## config.mk

```make
export PLATFORM = ihp-sg13g2
export DESIGN_NAME = snn_delay_layer_flat
export DESIGN_NICKNAME = d
export VERILOG_FILES = /design/src/rtl/snn_delay_layer_if.sv /design/src/rtl/snn_delay_layer.sv /design/src/flat_wrapper.sv
export SDC_FILE = /design/constraint.sdc
export NUM_CORES = 1
export LEC_CHECK = 0
export ABC_AREA = 0
export BUFFER_PORTS_ARGS = -buffer_cell sg13g2_buf_2
export CAP_MARGIN = 0
export CORE_MARGIN = 22
export CORE_UTILIZATION = 55
export DETAILED_ROUTE_END_ITERATION = 16
export PLACE_DENSITY = 0.83
export SYNTH_ARGS = -nofsm -noshare
export SYNTH_HDL_FRONTEND = slang
export SYNTH_SLANG_ARGS = --single-unit
```

## constraint.sdc

```tcl
create_clock -name system_clock -period 2.1 [get_ports system_clock]
set_input_delay 0.21 -clock system_clock [delete_from_list [all_inputs] [get_ports system_clock]]
set_output_delay 0.21 -clock system_clock [all_outputs]
set_load 0.01 [all_outputs]
```

## src/rtl/snn_delay_layer_if.sv

```systemverilog
// Host-side bundle for snn_delay_layer: step/spike strobes, config write port, status and debug.
interface snn_delay_layer_if #(
  parameter int N_IN   = 4,
  parameter int N_OUT  = 2,
  parameter int ADDR_W = 4,
  parameter int VBITS  = 8,
  parameter int SELW   = (N_OUT > 1) ? $clog2(N_OUT) : 1
);
  logic              step;
  logic [N_IN-1:0]   in_spikes;
  logic              cfg_we;
  logic [ADDR_W-1:0] cfg_addr;
  logic [7:0]        cfg_wdata;
  logic [SELW-1:0]   debug_sel;
  logic [N_OUT-1:0]  out_spikes;
  logic              out_valid;
  logic              busy;
  logic              overrun;
  logic              cfg_err;
  logic [VBITS-1:0]  debug_v;

  modport master (
    output step, in_spikes, cfg_we, cfg_addr, cfg_wdata, debug_sel,
    input  out_spikes, out_valid, busy, overrun, cfg_err, debug_v
  );

  modport slave (
    input  step, in_spikes, cfg_we, cfg_addr, cfg_wdata, debug_sel,
    output out_spikes, out_valid, busy, overrun, cfg_err, debug_v
  );
endinterface

```

## src/rtl/snn_delay_layer.sv

```systemverilog
// Fully-connected LIF layer with per-synapse signed weights and axonal delays, one input column per cycle.
// Optional macro SNN_REFRACTORY_EN: a neuron that fired sits out the following step.

module snn_lif_neuron #(
  parameter int WBITS = 4,
  parameter int VBITS = 8
) (
  input  logic             system_clock,
  input  logic             reset,
  input  logic             leak_i,
  input  logic             acc_i,
  input  logic             fire_i,
  input  logic [2:0]       leak_shift_i,
  input  logic             hit_i,
  input  logic [WBITS-1:0] w_i,
  input  logic [VBITS-2:0] thresh_i,
  output logic [VBITS-1:0] v_o,
  output logic             spike_o
);
  logic signed [VBITS-1:0] v_q, v_d;
  logic signed [VBITS-1:0] wext, leak_amt;
  logic signed [VBITS:0]   sum;
  logic                    blocked, over_th, spike;

`ifdef SNN_REFRACTORY_EN
  logic refr_q, refr_d;
  assign blocked = refr_q;
  assign refr_d  = fire_i ? spike : refr_q;
  always_ff @(posedge system_clock) begin
    if (reset) refr_q <= 1'b0;
    else       refr_q <= refr_d;
  end
`else
  assign blocked = 1'b0;
`endif

  always_comb begin
    wext     = VBITS'($signed(w_i));
    sum      = {v_q[VBITS-1], v_q} + {wext[VBITS-1], wext};
    leak_amt = v_q >>> leak_shift_i;
    over_th  = (v_q >= $signed({1'b0, thresh_i}));
    spike    = fire_i & over_th & ~blocked;
    v_d      = v_q;
    if (leak_i && !blocked && leak_shift_i != 3'd0) begin
      v_d = v_q - leak_amt;
    end else if (acc_i && hit_i && !blocked) begin
      // overflow shows up as disagreement between the two top bits
      if (sum[VBITS] != sum[VBITS-1])
        v_d = sum[VBITS] ? {1'b1, {(VBITS-1){1'b0}}} : {1'b0, {(VBITS-1){1'b1}}};
      else
        v_d = sum[VBITS-1:0];
    end else if (spike) begin
      v_d = '0;
    end
  end

  always_ff @(posedge system_clock) begin
    if (reset) v_q <= '0;
    else       v_q <= v_d;
  end

  assign v_o     = v_q;
  assign spike_o = spike;
endmodule

module snn_delay_layer #(
  parameter int N_IN        = 4,
  parameter int N_OUT       = 2,
  parameter int WBITS       = 4,
  parameter int DBITS       = 2,
  parameter int VBITS       = 8,
  parameter int THRESH_INIT = 16,
  parameter int ADDR_W      = 4
) (
  input  logic system_clock,
  input  logic reset,
  snn_delay_layer_if.slave bus
);
  localparam int N_S  = N_IN * N_OUT;
  localparam int HD   = 1 << DBITS;
  localparam int IW   = (N_IN > 1) ? $clog2(N_IN) : 1;
  localparam int SELW = (N_OUT > 1) ? $clog2(N_OUT) : 1;

  typedef enum logic [1:0] {S_IDLE, S_LOAD, S_ACCUM, S_FIRE} state_e;

  state_e          state_q, state_d;
  logic [IW-1:0]   idx_q, idx_d;
  logic            busy, leak_en, acc_en, fire_en, cfg_ok;

  logic [N_IN-1:0]                        cap_q, cap_d;
  logic [N_IN-1:0][HD-1:0]                hist_q, hist_d;
  logic [N_IN-1:0][N_OUT-1:0][WBITS-1:0]  w_q, w_d;
  logic [N_IN-1:0][N_OUT-1:0][DBITS-1:0]  d_q, d_d;
  logic [VBITS-2:0]                       thr_q, thr_d;
  logic [2:0]                             leak_q, leak_d;
  logic [N_OUT-1:0]                       spk_q, spk_d;
  logic                                   vld_q, vld_d;
  logic                                   ovr_q, ovr_d;
  logic                                   cerr_q, cerr_d;

  logic [N_OUT-1:0]                       hit, spike_n;
  logic [N_OUT-1:0][WBITS-1:0]            wcol;
  logic [N_OUT-1:0][VBITS-1:0]            v_all;
  logic [VBITS-1:0]                       dbg;
  logic                                   unused_wdata;

  assign unused_wdata = ^bus.cfg_wdata;

  always_ff @(posedge system_clock) begin
    if (reset) begin
      state_q <= S_IDLE;
      idx_q   <= '0;
    end else begin
      state_q <= state_d;
      idx_q   <= idx_d;
    end
  end

  always_comb begin
    state_d = state_q;
    idx_d   = idx_q;
    case (state_q)
      S_IDLE:  if (bus.step) state_d = S_LOAD;
      S_LOAD:  begin state_d = S_ACCUM; idx_d = '0; end
      S_ACCUM: begin
        if (idx_q == IW'(N_IN - 1)) state_d = S_FIRE;
        else                        idx_d   = idx_q + 1'b1;
      end
      S_FIRE:  state_d = S_IDLE;
      default: state_d = S_IDLE;
    endcase
  end

  always_comb begin
    busy    = (state_q != S_IDLE);
    leak_en = (state_q == S_LOAD);
    acc_en  = (state_q == S_ACCUM);
    fire_en = (state_q == S_FIRE);
  end

  assign cfg_ok = bus.cfg_we & ~busy;

  always_comb begin
    cap_d  = cap_q;
    hist_d = hist_q;
    w_d    = w_q;
    d_d    = d_q;
    thr_d  = thr_q;
    leak_d = leak_q;
    spk_d  = spk_q;
    ovr_d  = ovr_q | (busy & bus.step);
    cerr_d = cerr_q | (busy & bus.cfg_we);
    vld_d  = fire_en;
    if (!busy && bus.step) cap_d = bus.in_spikes;
    // slot 0 always holds the spike of the step being processed
    if (leak_en)
      for (int i = 0; i < N_IN; i++) hist_d[i] = HD'({hist_q[i], cap_q[i]});
    if (cfg_ok) begin
      for (int i = 0; i < N_IN; i++)
        for (int j = 0; j < N_OUT; j++)
          if (bus.cfg_addr == ADDR_W'(i * N_OUT + j)) begin
            w_d[i][j] = bus.cfg_wdata[WBITS-1:0];
            d_d[i][j] = bus.cfg_wdata[WBITS+DBITS-1:WBITS];
          end
      if (bus.cfg_addr == ADDR_W'(N_S))     thr_d  = bus.cfg_wdata[VBITS-2:0];
      if (bus.cfg_addr == ADDR_W'(N_S + 1)) leak_d = bus.cfg_wdata[2:0];
    end
    if (fire_en) spk_d = spike_n;
  end

  always_ff @(posedge system_clock) begin
    if (reset) begin
      cap_q  <= '0;
      hist_q <= '0;
      w_q    <= '0;
      d_q    <= '0;
      thr_q  <= (VBITS-1)'(THRESH_INIT);
      leak_q <= '0;
      spk_q  <= '0;
      vld_q  <= 1'b0;
      ovr_q  <= 1'b0;
      cerr_q <= 1'b0;
    end else begin
      cap_q  <= cap_d;
      hist_q <= hist_d;
      w_q    <= w_d;
      d_q    <= d_d;
      thr_q  <= thr_d;
      leak_q <= leak_d;
      spk_q  <= spk_d;
      vld_q  <= vld_d;
      ovr_q  <= ovr_d;
      cerr_q <= cerr_d;
    end
  end

  always_comb begin
    for (int j = 0; j < N_OUT; j++) begin
      wcol[j] = w_q[idx_q][j];
      hit[j]  = hist_q[idx_q][d_q[idx_q][j]];
    end
  end

  for (genvar j = 0; j < N_OUT; j++) begin : g_nrn
    snn_lif_neuron #(.WBITS(WBITS), .VBITS(VBITS)) u_nrn (
      .system_clock (system_clock),
      .reset        (reset),
      .leak_i       (leak_en),
      .acc_i        (acc_en),
      .fire_i       (fire_en),
      .leak_shift_i (leak_q),
      .hit_i        (hit[j]),
      .w_i          (wcol[j]),
      .thresh_i     (thr_q),
      .v_o          (v_all[j]),
      .spike_o      (spike_n[j])
    );
  end

  always_comb begin
    dbg = '0;
    for (int j = 0; j < N_OUT; j++)
      if (bus.debug_sel == SELW'(j)) dbg = v_all[j];
  end

  assign bus.out_spikes = spk_q;
  assign bus.out_valid  = vld_q;
  assign bus.busy       = busy;
  assign bus.overrun    = ovr_q;
  assign bus.cfg_err    = cerr_q;
  assign bus.debug_v    = dbg;
endmodule

```

## src/flat_wrapper.sv

```systemverilog
// flat-port wrapper written by rule: the top's interface ports become plain ports
module snn_delay_layer_flat 
#(
  parameter int N_IN        = 4,
  parameter int N_OUT       = 2,
  parameter int WBITS       = 4,
  parameter int DBITS       = 2,
  parameter int VBITS       = 8,
  parameter int THRESH_INIT = 16,
  parameter int ADDR_W      = 4
)
  (system_clock, reset, bus_step, bus_in_spikes, bus_cfg_we, bus_cfg_addr, bus_cfg_wdata, bus_debug_sel, bus_out_spikes, bus_out_valid, bus_busy, bus_overrun, bus_cfg_err, bus_debug_v);
  snn_delay_layer_if #(.N_IN(N_IN), .N_OUT(N_OUT), .ADDR_W(ADDR_W), .VBITS(VBITS)) bus_i ();
  input  logic system_clock;
  input  logic reset;
  input wire logic [$bits(bus_i.step)-1:0] bus_step;
  input wire logic [$bits(bus_i.in_spikes)-1:0] bus_in_spikes;
  input wire logic [$bits(bus_i.cfg_we)-1:0] bus_cfg_we;
  input wire logic [$bits(bus_i.cfg_addr)-1:0] bus_cfg_addr;
  input wire logic [$bits(bus_i.cfg_wdata)-1:0] bus_cfg_wdata;
  input wire logic [$bits(bus_i.debug_sel)-1:0] bus_debug_sel;
  output wire logic [$bits(bus_i.out_spikes)-1:0] bus_out_spikes;
  output wire logic [$bits(bus_i.out_valid)-1:0] bus_out_valid;
  output wire logic [$bits(bus_i.busy)-1:0] bus_busy;
  output wire logic [$bits(bus_i.overrun)-1:0] bus_overrun;
  output wire logic [$bits(bus_i.cfg_err)-1:0] bus_cfg_err;
  output wire logic [$bits(bus_i.debug_v)-1:0] bus_debug_v;
  assign bus_i.step = bus_step;
  assign bus_i.in_spikes = bus_in_spikes;
  assign bus_i.cfg_we = bus_cfg_we;
  assign bus_i.cfg_addr = bus_cfg_addr;
  assign bus_i.cfg_wdata = bus_cfg_wdata;
  assign bus_i.debug_sel = bus_debug_sel;
  assign bus_out_spikes = bus_i.out_spikes;
  assign bus_out_valid = bus_i.out_valid;
  assign bus_busy = bus_i.busy;
  assign bus_overrun = bus_i.overrun;
  assign bus_cfg_err = bus_i.cfg_err;
  assign bus_debug_v = bus_i.debug_v;
  snn_delay_layer #(.N_IN(N_IN), .N_OUT(N_OUT), .WBITS(WBITS), .DBITS(DBITS), .VBITS(VBITS), .THRESH_INIT(THRESH_INIT), .ADDR_W(ADDR_W)) u_core (.system_clock(system_clock), .reset(reset), .bus(bus_i));
endmodule
```

# Word level (Yosys, flattened, before mapping)
# Cells that the tools add are included.
# classes
n_addsub,5
n_eq_ne,18
n_reduce_logical,24
order_cmp,5
bitwise,8
muxes,26
shift,2
# op_table
op,n
$mux 8,12
$reduce_and 2->1,12
$add 8x4->9,2
$bmux 4 s2,2
$bmux 8 s2,1
$eq 4x3->1 const B,4
$ge 8x8->1,2
$sshr 8x3->8,2
$sub 8x8->8,2
$lt 2x3->1 const B,3
$reduce_bool 3->1,3
$eq 4x2->1 const B,2
$eq 4x4->1 const B,2
$mux 4,2
$pmux 2 s4,1
$eq 2x2->1 const B,3
$mux 2,3
$and 1x1->1,5
$bmux 1 s2,2
$eq 4x1->1 const B,1
$logic_and 1x1->1,4
$logic_not 4->1,1
$ne 2x2->1 const B,2
$pmux 2 s2,1
10 further kinds,14
# totals
output_inout_bits,14
regBits,103

# Depth between registers and ports, before layout
# Gate-level depths: netlist of run 1.
# depth
ltp_word,7
ltp_mapped,13
mapped_depth_nobuf,9

# Cells and area by module
# Synthesis of run 1 repeated with hierarchy kept, for this count alone.
# unflattened
cells_unflattened,890
area_unflattened_um2,13433.2
# by_module_without_submodules
mod,cells_per_inst,seq_area_each_um2,area_per_inst_um2,n_inst
snn_delay_layer,424,4262.0,8063.2,1
snn_lif_neuron,233,391.9,2685.0,2

# Worst setup path before layout of run 1
# Ideal clock, no wire load.
# synth_path
kind,reg-to-reg
startpoint,reg u_core.idx_q[1]
endpoint,reg u_core.g_nrn[0].u_nrn.v_q[7]
path_buffers,2
path_slack_ps,407
stages_incl_launch_ff,12
setup_time_ps,135
arrival_time_ps,1558
required_ps,1965
cell_sequence,dfrbpq_1 > buf_16 > mux4_1 > a21oi_1 > or4_1 > and4_1 > buf_4 > nand2_2 > o21ai_1 > nand4_1 > and4_1 > nor4_2
# synth_between
elab_chain_cells,7
word_cells_on_any_way,16
# synth_rtl
element,line_no,rtl
start: declaration,snn_delay_layer.sv:87,"logic [IW-1:0] idx_q, idx_d;"
start signal: assignment,snn_delay_layer.sv:115,idx_q <= idx_d;
$bmux 8 s2 or $bmux 4 s2 (tied branches),"snn_delay_layer.sv:199, snn_delay_layer.sv:200",
$mux 8 (not written as such) or $mux 4 (tied branches),"snn_delay_layer.sv:199, snn_delay_layer.sv:200",
$add 8x4->9 or $bmux 1 s2 (tied branches),"snn_delay_layer.sv:39, snn_delay_layer.sv:200",
"$mux 8, or another cell as far along",snn_delay_layer.sv:49,"v_d = sum[VBITS] ? {1'b1, {(VBITS-1){1'b0}}} : {1'b0, {(VBITS-1){1'b1}}};"
$mux 8 or $logic_and 1x1->1 (tied branches),"snn_delay_layer.sv:48, snn_delay_layer.sv:46",
$mux 8,snn_delay_layer.sv:46,end else if (acc_i && hit_i && !blocked) begin
$mux 8,snn_delay_layer.sv:44,if (leak_i && !blocked && leak_shift_i != 3'd0) begin
end signal: assignment,snn_delay_layer.sv:59,else v_q <= v_d;
end: declaration,snn_delay_layer.sv:20,"logic signed [VBITS-1:0] v_q, v_d;"
# Parallel ways exist; a longest one is shown, timed or not. The select of a mux whose other input is x is not followed.
# A chain may end at the register's enable or synchronous reset.

# Worst setup path after layout of run 1
# layout_path
startpoint,reg u_core.leak_q[1]
endpoint,reg u_core.g_nrn[1].u_nrn.v_q[6]
# layout_between
elab_chain_cells,3
word_cells_on_any_way,6
# layout_rtl
element,line_no,rtl
start: declaration,snn_delay_layer.sv:95,"logic [2:0] leak_q, leak_d;"
start signal: assignment,snn_delay_layer.sv:189,leak_q <= leak_d;
$sshr 8x3->8 or $reduce_bool 3->1 (tied branches),"snn_delay_layer.sv:40, snn_delay_layer.sv:44",
$sub 8x8->8 or $logic_and 1x1->1 (tied branches),"snn_delay_layer.sv:45, snn_delay_layer.sv:44",
$mux 8 or $reduce_bool 3->1 (tied branches),--,
end signal: assignment,snn_delay_layer.sv:59,
end: declaration,snn_delay_layer.sv:20,
# Parallel ways exist; a longest one is shown, timed or not.

==> impl_metrics.py, run 1 <==
metrics = {
    "synthesis": {
        "syn_area_per_cell_sq_um": 15.49,
        "yosys_most_used_dff": "dfrbpq_1",
        "ys_ff_latch": 103,
        "syn-cell-area_sq_um": 13300,
        "synthTopCellsByCount": "nand2_1, dfrbpq_1, a21oi_1, mux2_1, and2_1",
        "netlist.area_leader.share_pct": 37.93,
        "yosysWarningCount": 1,
        "yosysSeqAreaShare_pct": 37.93,
        "synthCells": 859,
        "synth_cell_type_count": 41,
        "ys_top_cells_by_area": "dfrbpq_1, mux2_1, mux4_1",
        "synth.largest_area_cell": "dfrbpq_1",
        "synth_most_common_cell": "nand2_1",
    },
    "cells_and_area": {
        "fillers": 1186,
        "area_growth_pct": 12.22,
        "post-route-util_pct": 63.69,
        "layout.cells.non_filler": 1021,
        "drive_above_1_share_pct": 7.444,
        "finish.instance_area_sq_um": 14930,
        "antenna_cells": 0,
        "fin_nets": 1035,
    },
    "hold_path": {
        "min_path_type": "primary input to register",
        "whs_path_depth": 3,
    },
    "sta": {
        "fin_crit_ns": 1.899,
        "worst_slack_ns": 0.2011,
        "max_freq_mhz": 526.6,
        "fin_setup_tns_ns": 0,
        "drv_slew": 0,
        "drv_fanout": 1,
        "slew-limit-headroom_pct": 84.30,
        "post-route-period-util_pct": 90.42,
        "hold_viol": 0,
        "skew_ns": 0.01012,
        "setup_viol": 0,
        "worstMarginPinSlew_ns": 0.3936,
        "rsz0062_at_grt": "no",
        "hold-worst-slack_ns": 0.08090,
    },
    "global_route": {
        "overflow": 0,
        "track_usage_pct": 8.756,
        "grt_pass1_vias": 6277,
        "grt_max_degree": 17,
        "antenna_found_initial": 0,
        "grt_pass1_wl_um": 40560,
    },
    "floorplan": {
        "dieWidth_um": 199.5,
        "die-area_sq_um": 39810,
        "die_h_um": 199.5,
        "num_rows": 40,
        "tap_cells": 0,
        "core_area_sq_um": 23440,
        "initial_core_util_pct": 56.76,
        "ios": 35,
    },
    "place": {
        "placed_cell_area_sq_um": 14120,
        "portBuffers": 33,
        "hpwl_um": 19400,
        "globalplace.congestion": 0.5035,
        "placedCellCount": 994,
        "preCtsSetupSlack_ns": 0.1032,
    },
    "clocking": {
        "clkTransAtPathRegs_ns": 0.03,
        "numClockSinks": 103,
        "htree_levels": 4,
        "cts_tree": "built",
        "root_buffer": "buf_8",
        "clock_path_buffers": 2,
        "insertion_delay_ns": 0.30,
        "cts_hold_buf": 0,
        "cts_buffers": 17,
    },
    "critical_path": {
        "reg2reg_depth": 10,
        "critPathCaptureType": "register",
        "worstSetupPathType": "register to register",
        "path_max_fanout": 8,
        "crit_required_ns": 2.27,
        "r2r_slack_ns": 0.20,
        "crit_arrival_ns": 2.07,
        "worstSetupStartpointType": "register",
    },
    "route": {
        "routed_wl_um": 25060,
        "drt_iter0_markers": 408,
        "route.detailed.drc": 0,
        "vias": 6422,
        "drtPass1Iterations": 5,
        "ant_nets": 0,
        "vias_per_cell": 6.290,
        "wl_per_cell_um": 24.54,
    },
    "outcome": {
        "run_status": "complete, but fails checks",
        "violations": "max-fanout violations",
    },
    "power": {
        "p_leak_nw": 609.9,
        "finalPower_mw": 4.657,
        "power.density_nw_per_um2": 311.9,
        "peakVddDrop_v": 0.005494,
    },
    "run": {
        "cap_violations": 0,
    },
}
[layer usage]
metal / global-route usage (%) / wire (um) / share of wire (%) / up-vias
Metal5: 0 / 39 / 0.16 / -
Metal4: 0.1240 / 1098 / 4.4 / 7
Metal3: 13.13 / 10570 / 42 / 206
Metal2: 22.90 / 13350 / 53 / 2907
Metal1: - / - / - / 3302
[path summary, 6_finish.rpt]
check | from | end
worst min register to register | u_core.bus.overrun | u_core.bus.overrun
worst min-delay path | bus_cfg_wdata[6] | u_core.thr_q[6]
worst max register to register | u_core.leak_q[1] | u_core.g_nrn[1].u_nrn.v_o[6]
worst max-delay path | u_core.leak_q[1] | u_core.g_nrn[1].u_nrn.v_o[6]
[flip-flops by register name, summed over array words and instances, names as in the netlist]
name	flops
u_core.w_q	32
u_core.d_q	16
u_core.g_nrn.u_nrn.v_o	16
u_core.hist_q	16
u_core.thr_q	7
u_core.cap_q	4
u_core.leak_q	3
u_core.bus.out_spikes	2
u_core.idx_q	2
u_core.state_q	2
u_core.bus.cfg_err	1
u_core.bus.out_valid	1
u_core.bus.overrun	1
[repair_timing]
item,in CTS,in global routing
setup buffers,0,1
setup endpoints to repair,0,6
resized for setup,0,2
[layout by cell type (no fill, tap or decap), types with 3 or more instances in the layout]
master,count
buf_16,16
inv_1,39
dfrbpq_1,101
nand2b_1,34
nand3_1,25
buf_2,38
buf_1,70
a221oi_1,18
nand4_1,10
mux2_1,62
nand2_1,108
nor4_1,3
tiehi,103
o21ai_1,47
and2_1,56
and3_1,5
xor2_1,5
nand2_2,4
nor3_1,24
nor2_1,51
mux4_1,23
and4_1,4
a22oi_1,18
nor2b_1,15
xnor2_1,18
nor2_2,3
or2_1,7
a21o_1,13
a21oi_1,81
[cells by family after synthesis]
family,after synthesis,synth area share (%)
xor gates and xnor gates,23,2.509
other,1,0.05455
AOI/OAI and AO/OA,180,13.73
buffers and inverters,110,7.596
DFF,103,37.93
muxes,86,15.19
and+or+nand+nor,356,22.99
[where the power goes]
group	internal [mW]	total, mW	switching [mW]
clock network	1.15	1.74	0.586
registers	2.69	2.70	0.0146
logic	0.0912	0.217	0.126
[final cells by class]
class	instances	area [sq um]	area share, %
Tie cell	103	747.5	5.007
Clock buffer	17	749.3	5.019
Clock inverter	9	48.99	0.3281
Sequential cell	103	5049	33.82
Inverter	33	188.7	1.264
Timing Repair Buffer	111	905.4	6.064
Multi-Input combinational cell	645	7241	48.50
[worst max-delay path: stages, from the launching register on]
cell,delay [ns]
dfrbpq_1,0.28
buf_8,0.14
mux2_2,0.20
mux2_1,0.13
a21o_2,0.16
o21ai_1,0.15
a221oi_1,0.15
o21ai_1,0.19
a21oi_1,0.15
o21ai_1,0.12
nand3_1,0.10
Power figures use the tool's default switching activity.
==> inputs of run 2 (changes only) <==
- RECOVER_POWER: unset -> 25
==> run 2 against run 1 <==
  * The flow still finishes with violations (max-fanout violations)
  * Maximum frequency about the same
  * Power is essentially flat
  * First-iteration DRC count decreased by 0.25%
  * Sequential share of layout area about the same
  * Final cell count unchanged
  * Sequential cell count unchanged
==> impl_metrics.py, run 2 (same netlist as run 1, synthesis figures left out) <==
metrics = {
    "sta": {
        "drv_fanout": 1,
        "hold_viol": 0,
        "fin_setup_tns_ns": 0,
        "skew_ns": 0.01009,
        "post-route-period-util_pct": 90.45,
        "worstMarginPinSlew_ns": 0.3918,
        "rsz0062_at_grt": "no",
        "setup_viol": 0,
        "fin_crit_ns": 1.899,
        "max_freq_mhz": 526.5,
        "slew-limit-headroom_pct": 84.37,
        "drv_slew": 0,
    },
    "cells_and_area": {
        "fin_nets": 1035,
        "drive_above_1_share_pct": 6.464,
        "final_common_cell": "nand2_1",
        "post-route-util_pct": 63.61,
        "largest_reg_flops": 32,
        "layout_common_cells": "nand2_1, tiehi, dfrbpq_1",
        "area_growth_pct": 12.07,
        "antenna_cells": 0,
        "finish.instance_area_sq_um": 14910,
        "regMostFlops": "u_core.w_q",
    },
    "global_route": {
        "overflow": 0,
        "track_usage_pct": 8.756,
        "grt_pass1_wl_um": 40560,
        "grt_pass1_vias": 6277,
        "antenna_found_initial": 0,
        "grt_max_degree": 17,
    },
    "place": {
        "hpwl_um": 19400,
        "globalplace.congestion": 0.5035,
        "placed_cell_area_sq_um": 14120,
        "portBuffers": 33,
    },
    "critical_path": {
        "cp_slowest_cell": "dfrbpq_1",
        "worstSetupPathType": "register to register",
        "crit_top_cell": "o21ai_1",
        "crit_required_ns": 2.27,
        "path_max_fanout": 8,
        "worstSetupStartpointType": "register",
        "path_cells": "buf_8 > mux2_2 > mux2_1 > a21o_2 > o21ai_1 > a221oi_1 > o21ai_1 > a21oi_1 > o21ai_1 > nand3_1",
        "crit_arrival_ns": 2.07,
        "critPathCaptureType": "register",
        "max_stage_delay_ns": 0.28,
    },
    "run": {
        "cap_violations": 0,
    },
    "route": {
        "routed_wl_um": 25040,
        "wl_per_cell_um": 24.52,
        "route.detailed.drc": 0,
        "ant_nets": 0,
        "vias": 6423,
        "drtPass1Iterations": 4,
        "vias_per_cell": 6.291,
        "drt_iter0_markers": 407,
    },
    "floorplan": {
        "tap_cells": 0,
        "initial_core_util_pct": 56.76,
        "dieWidth_um": 199.5,
        "core_area_sq_um": 23440,
        "die_h_um": 199.5,
        "num_rows": 40,
        "die-area_sq_um": 39810,
        "ios": 35,
    },
    "power": {
        "power.density_nw_per_um2": 312.2,
        "p_leak_nw": 609.1,
        "peakVddDrop_v": 0.005494,
    },
    "clocking": {
        "clkTransAtPathRegs_ns": 0.03,
        "root_buffer": "buf_8",
        "clock_path_buffers": 2,
        "cts_buffers": 17,
        "htree_levels": 4,
        "cts_tree": "built",
        "insertion_delay_ns": 0.30,
        "numClockSinks": 103,
    },
    "hold_path": {
        "min_path_type": "primary input to register",
    },
    "outcome": {
        "violations": "max-fanout violations",
        "run_status": "complete, but fails checks",
    },
}
-- run 2: per-layer routing --
layer / part of all wire, % / GRT usage (%) / vias to the layer above / wire length (um)
Metal4: 4.5 / 0.1240 / 7 / 1118
Metal2: 53 / 22.90 / 2904 / 13330
Metal3: 42 / 13.13 / 210 / 10550
Metal5: 0.16 / 0 / - / 39
Metal1: - / - / 3302 / -
-- run 2: layout make-up --
cell class              count  area (sq um)
clock buffers              17         749.3
tie cells                 103         747.5
fillers                  1194          8531
multi-input cells         645          7238
clock inverters             9         48.99
flip-flops and latches    103          5049
repair buffers            111         889.1
inverters                  33         188.7
-- run 2: repair_timing --
| item | 4_1_cts | 5_1_grt |
|---|---|---|
| resized for setup | 0 | 2 |
| hold buffers | 0 | 0 |
| setup buffers | 0 | 1 |
| endpoints found under the setup margin | 0 | 6 |
-- run 2: through the flow --
step                instances  power [mW]  setup WS, ns  hold slack (ns)
floorplan                 961       2.883        0.4071           0.2732
global route             1021       4.773       0.04985          0.06413
finish                   1021       4.655        0.2006          0.08098
global placement          994       2.932        0.1519           0.2720
CTS                      1020       4.681       0.09169          0.05833
detailed placement        994       2.937        0.1032           0.2761
-- run 2: critical path, delay by kind of cell (launching register included) --
| family | cells | cell delay [ns] |
|---|---|---|
| buf+inv | 1 | 0.14 |
| flops | 1 | 0.28 |
| simple gates | 1 | 0.10 |
| mux | 2 | 0.33 |
| compound gates | 6 | 0.92 |
-- run 2: final timing paths --
| check | start | endpoint | slack, ns | depth (start not counted) |
|---|---|---|---|---|
| worst max-delay path | u_core.leak_q[1] | u_core.g_nrn[1].u_nrn.v_o[6] | 0.20 | 10 |
| worst min-delay path | bus_cfg_wdata[6] | u_core.thr_q[6] | 0.08 | 3 |
| worst max register to register | u_core.leak_q[1] | u_core.g_nrn[1].u_nrn.v_o[6] | 0.20 | 10 |
| worst min register to register | u_core.bus.cfg_err | u_core.bus.cfg_err | 0.28 | 2 |
-- run 2: power breakdown --
group / switching, mW / internal [mW] / total (mW)
Clock: 0.585 / 1.15 / 1.74
Combinational: 0.126 / 0.0899 / 0.216
Sequential: 0.0143 / 2.69 / 2.70
Total: 0.725 / 3.93 / 4.66
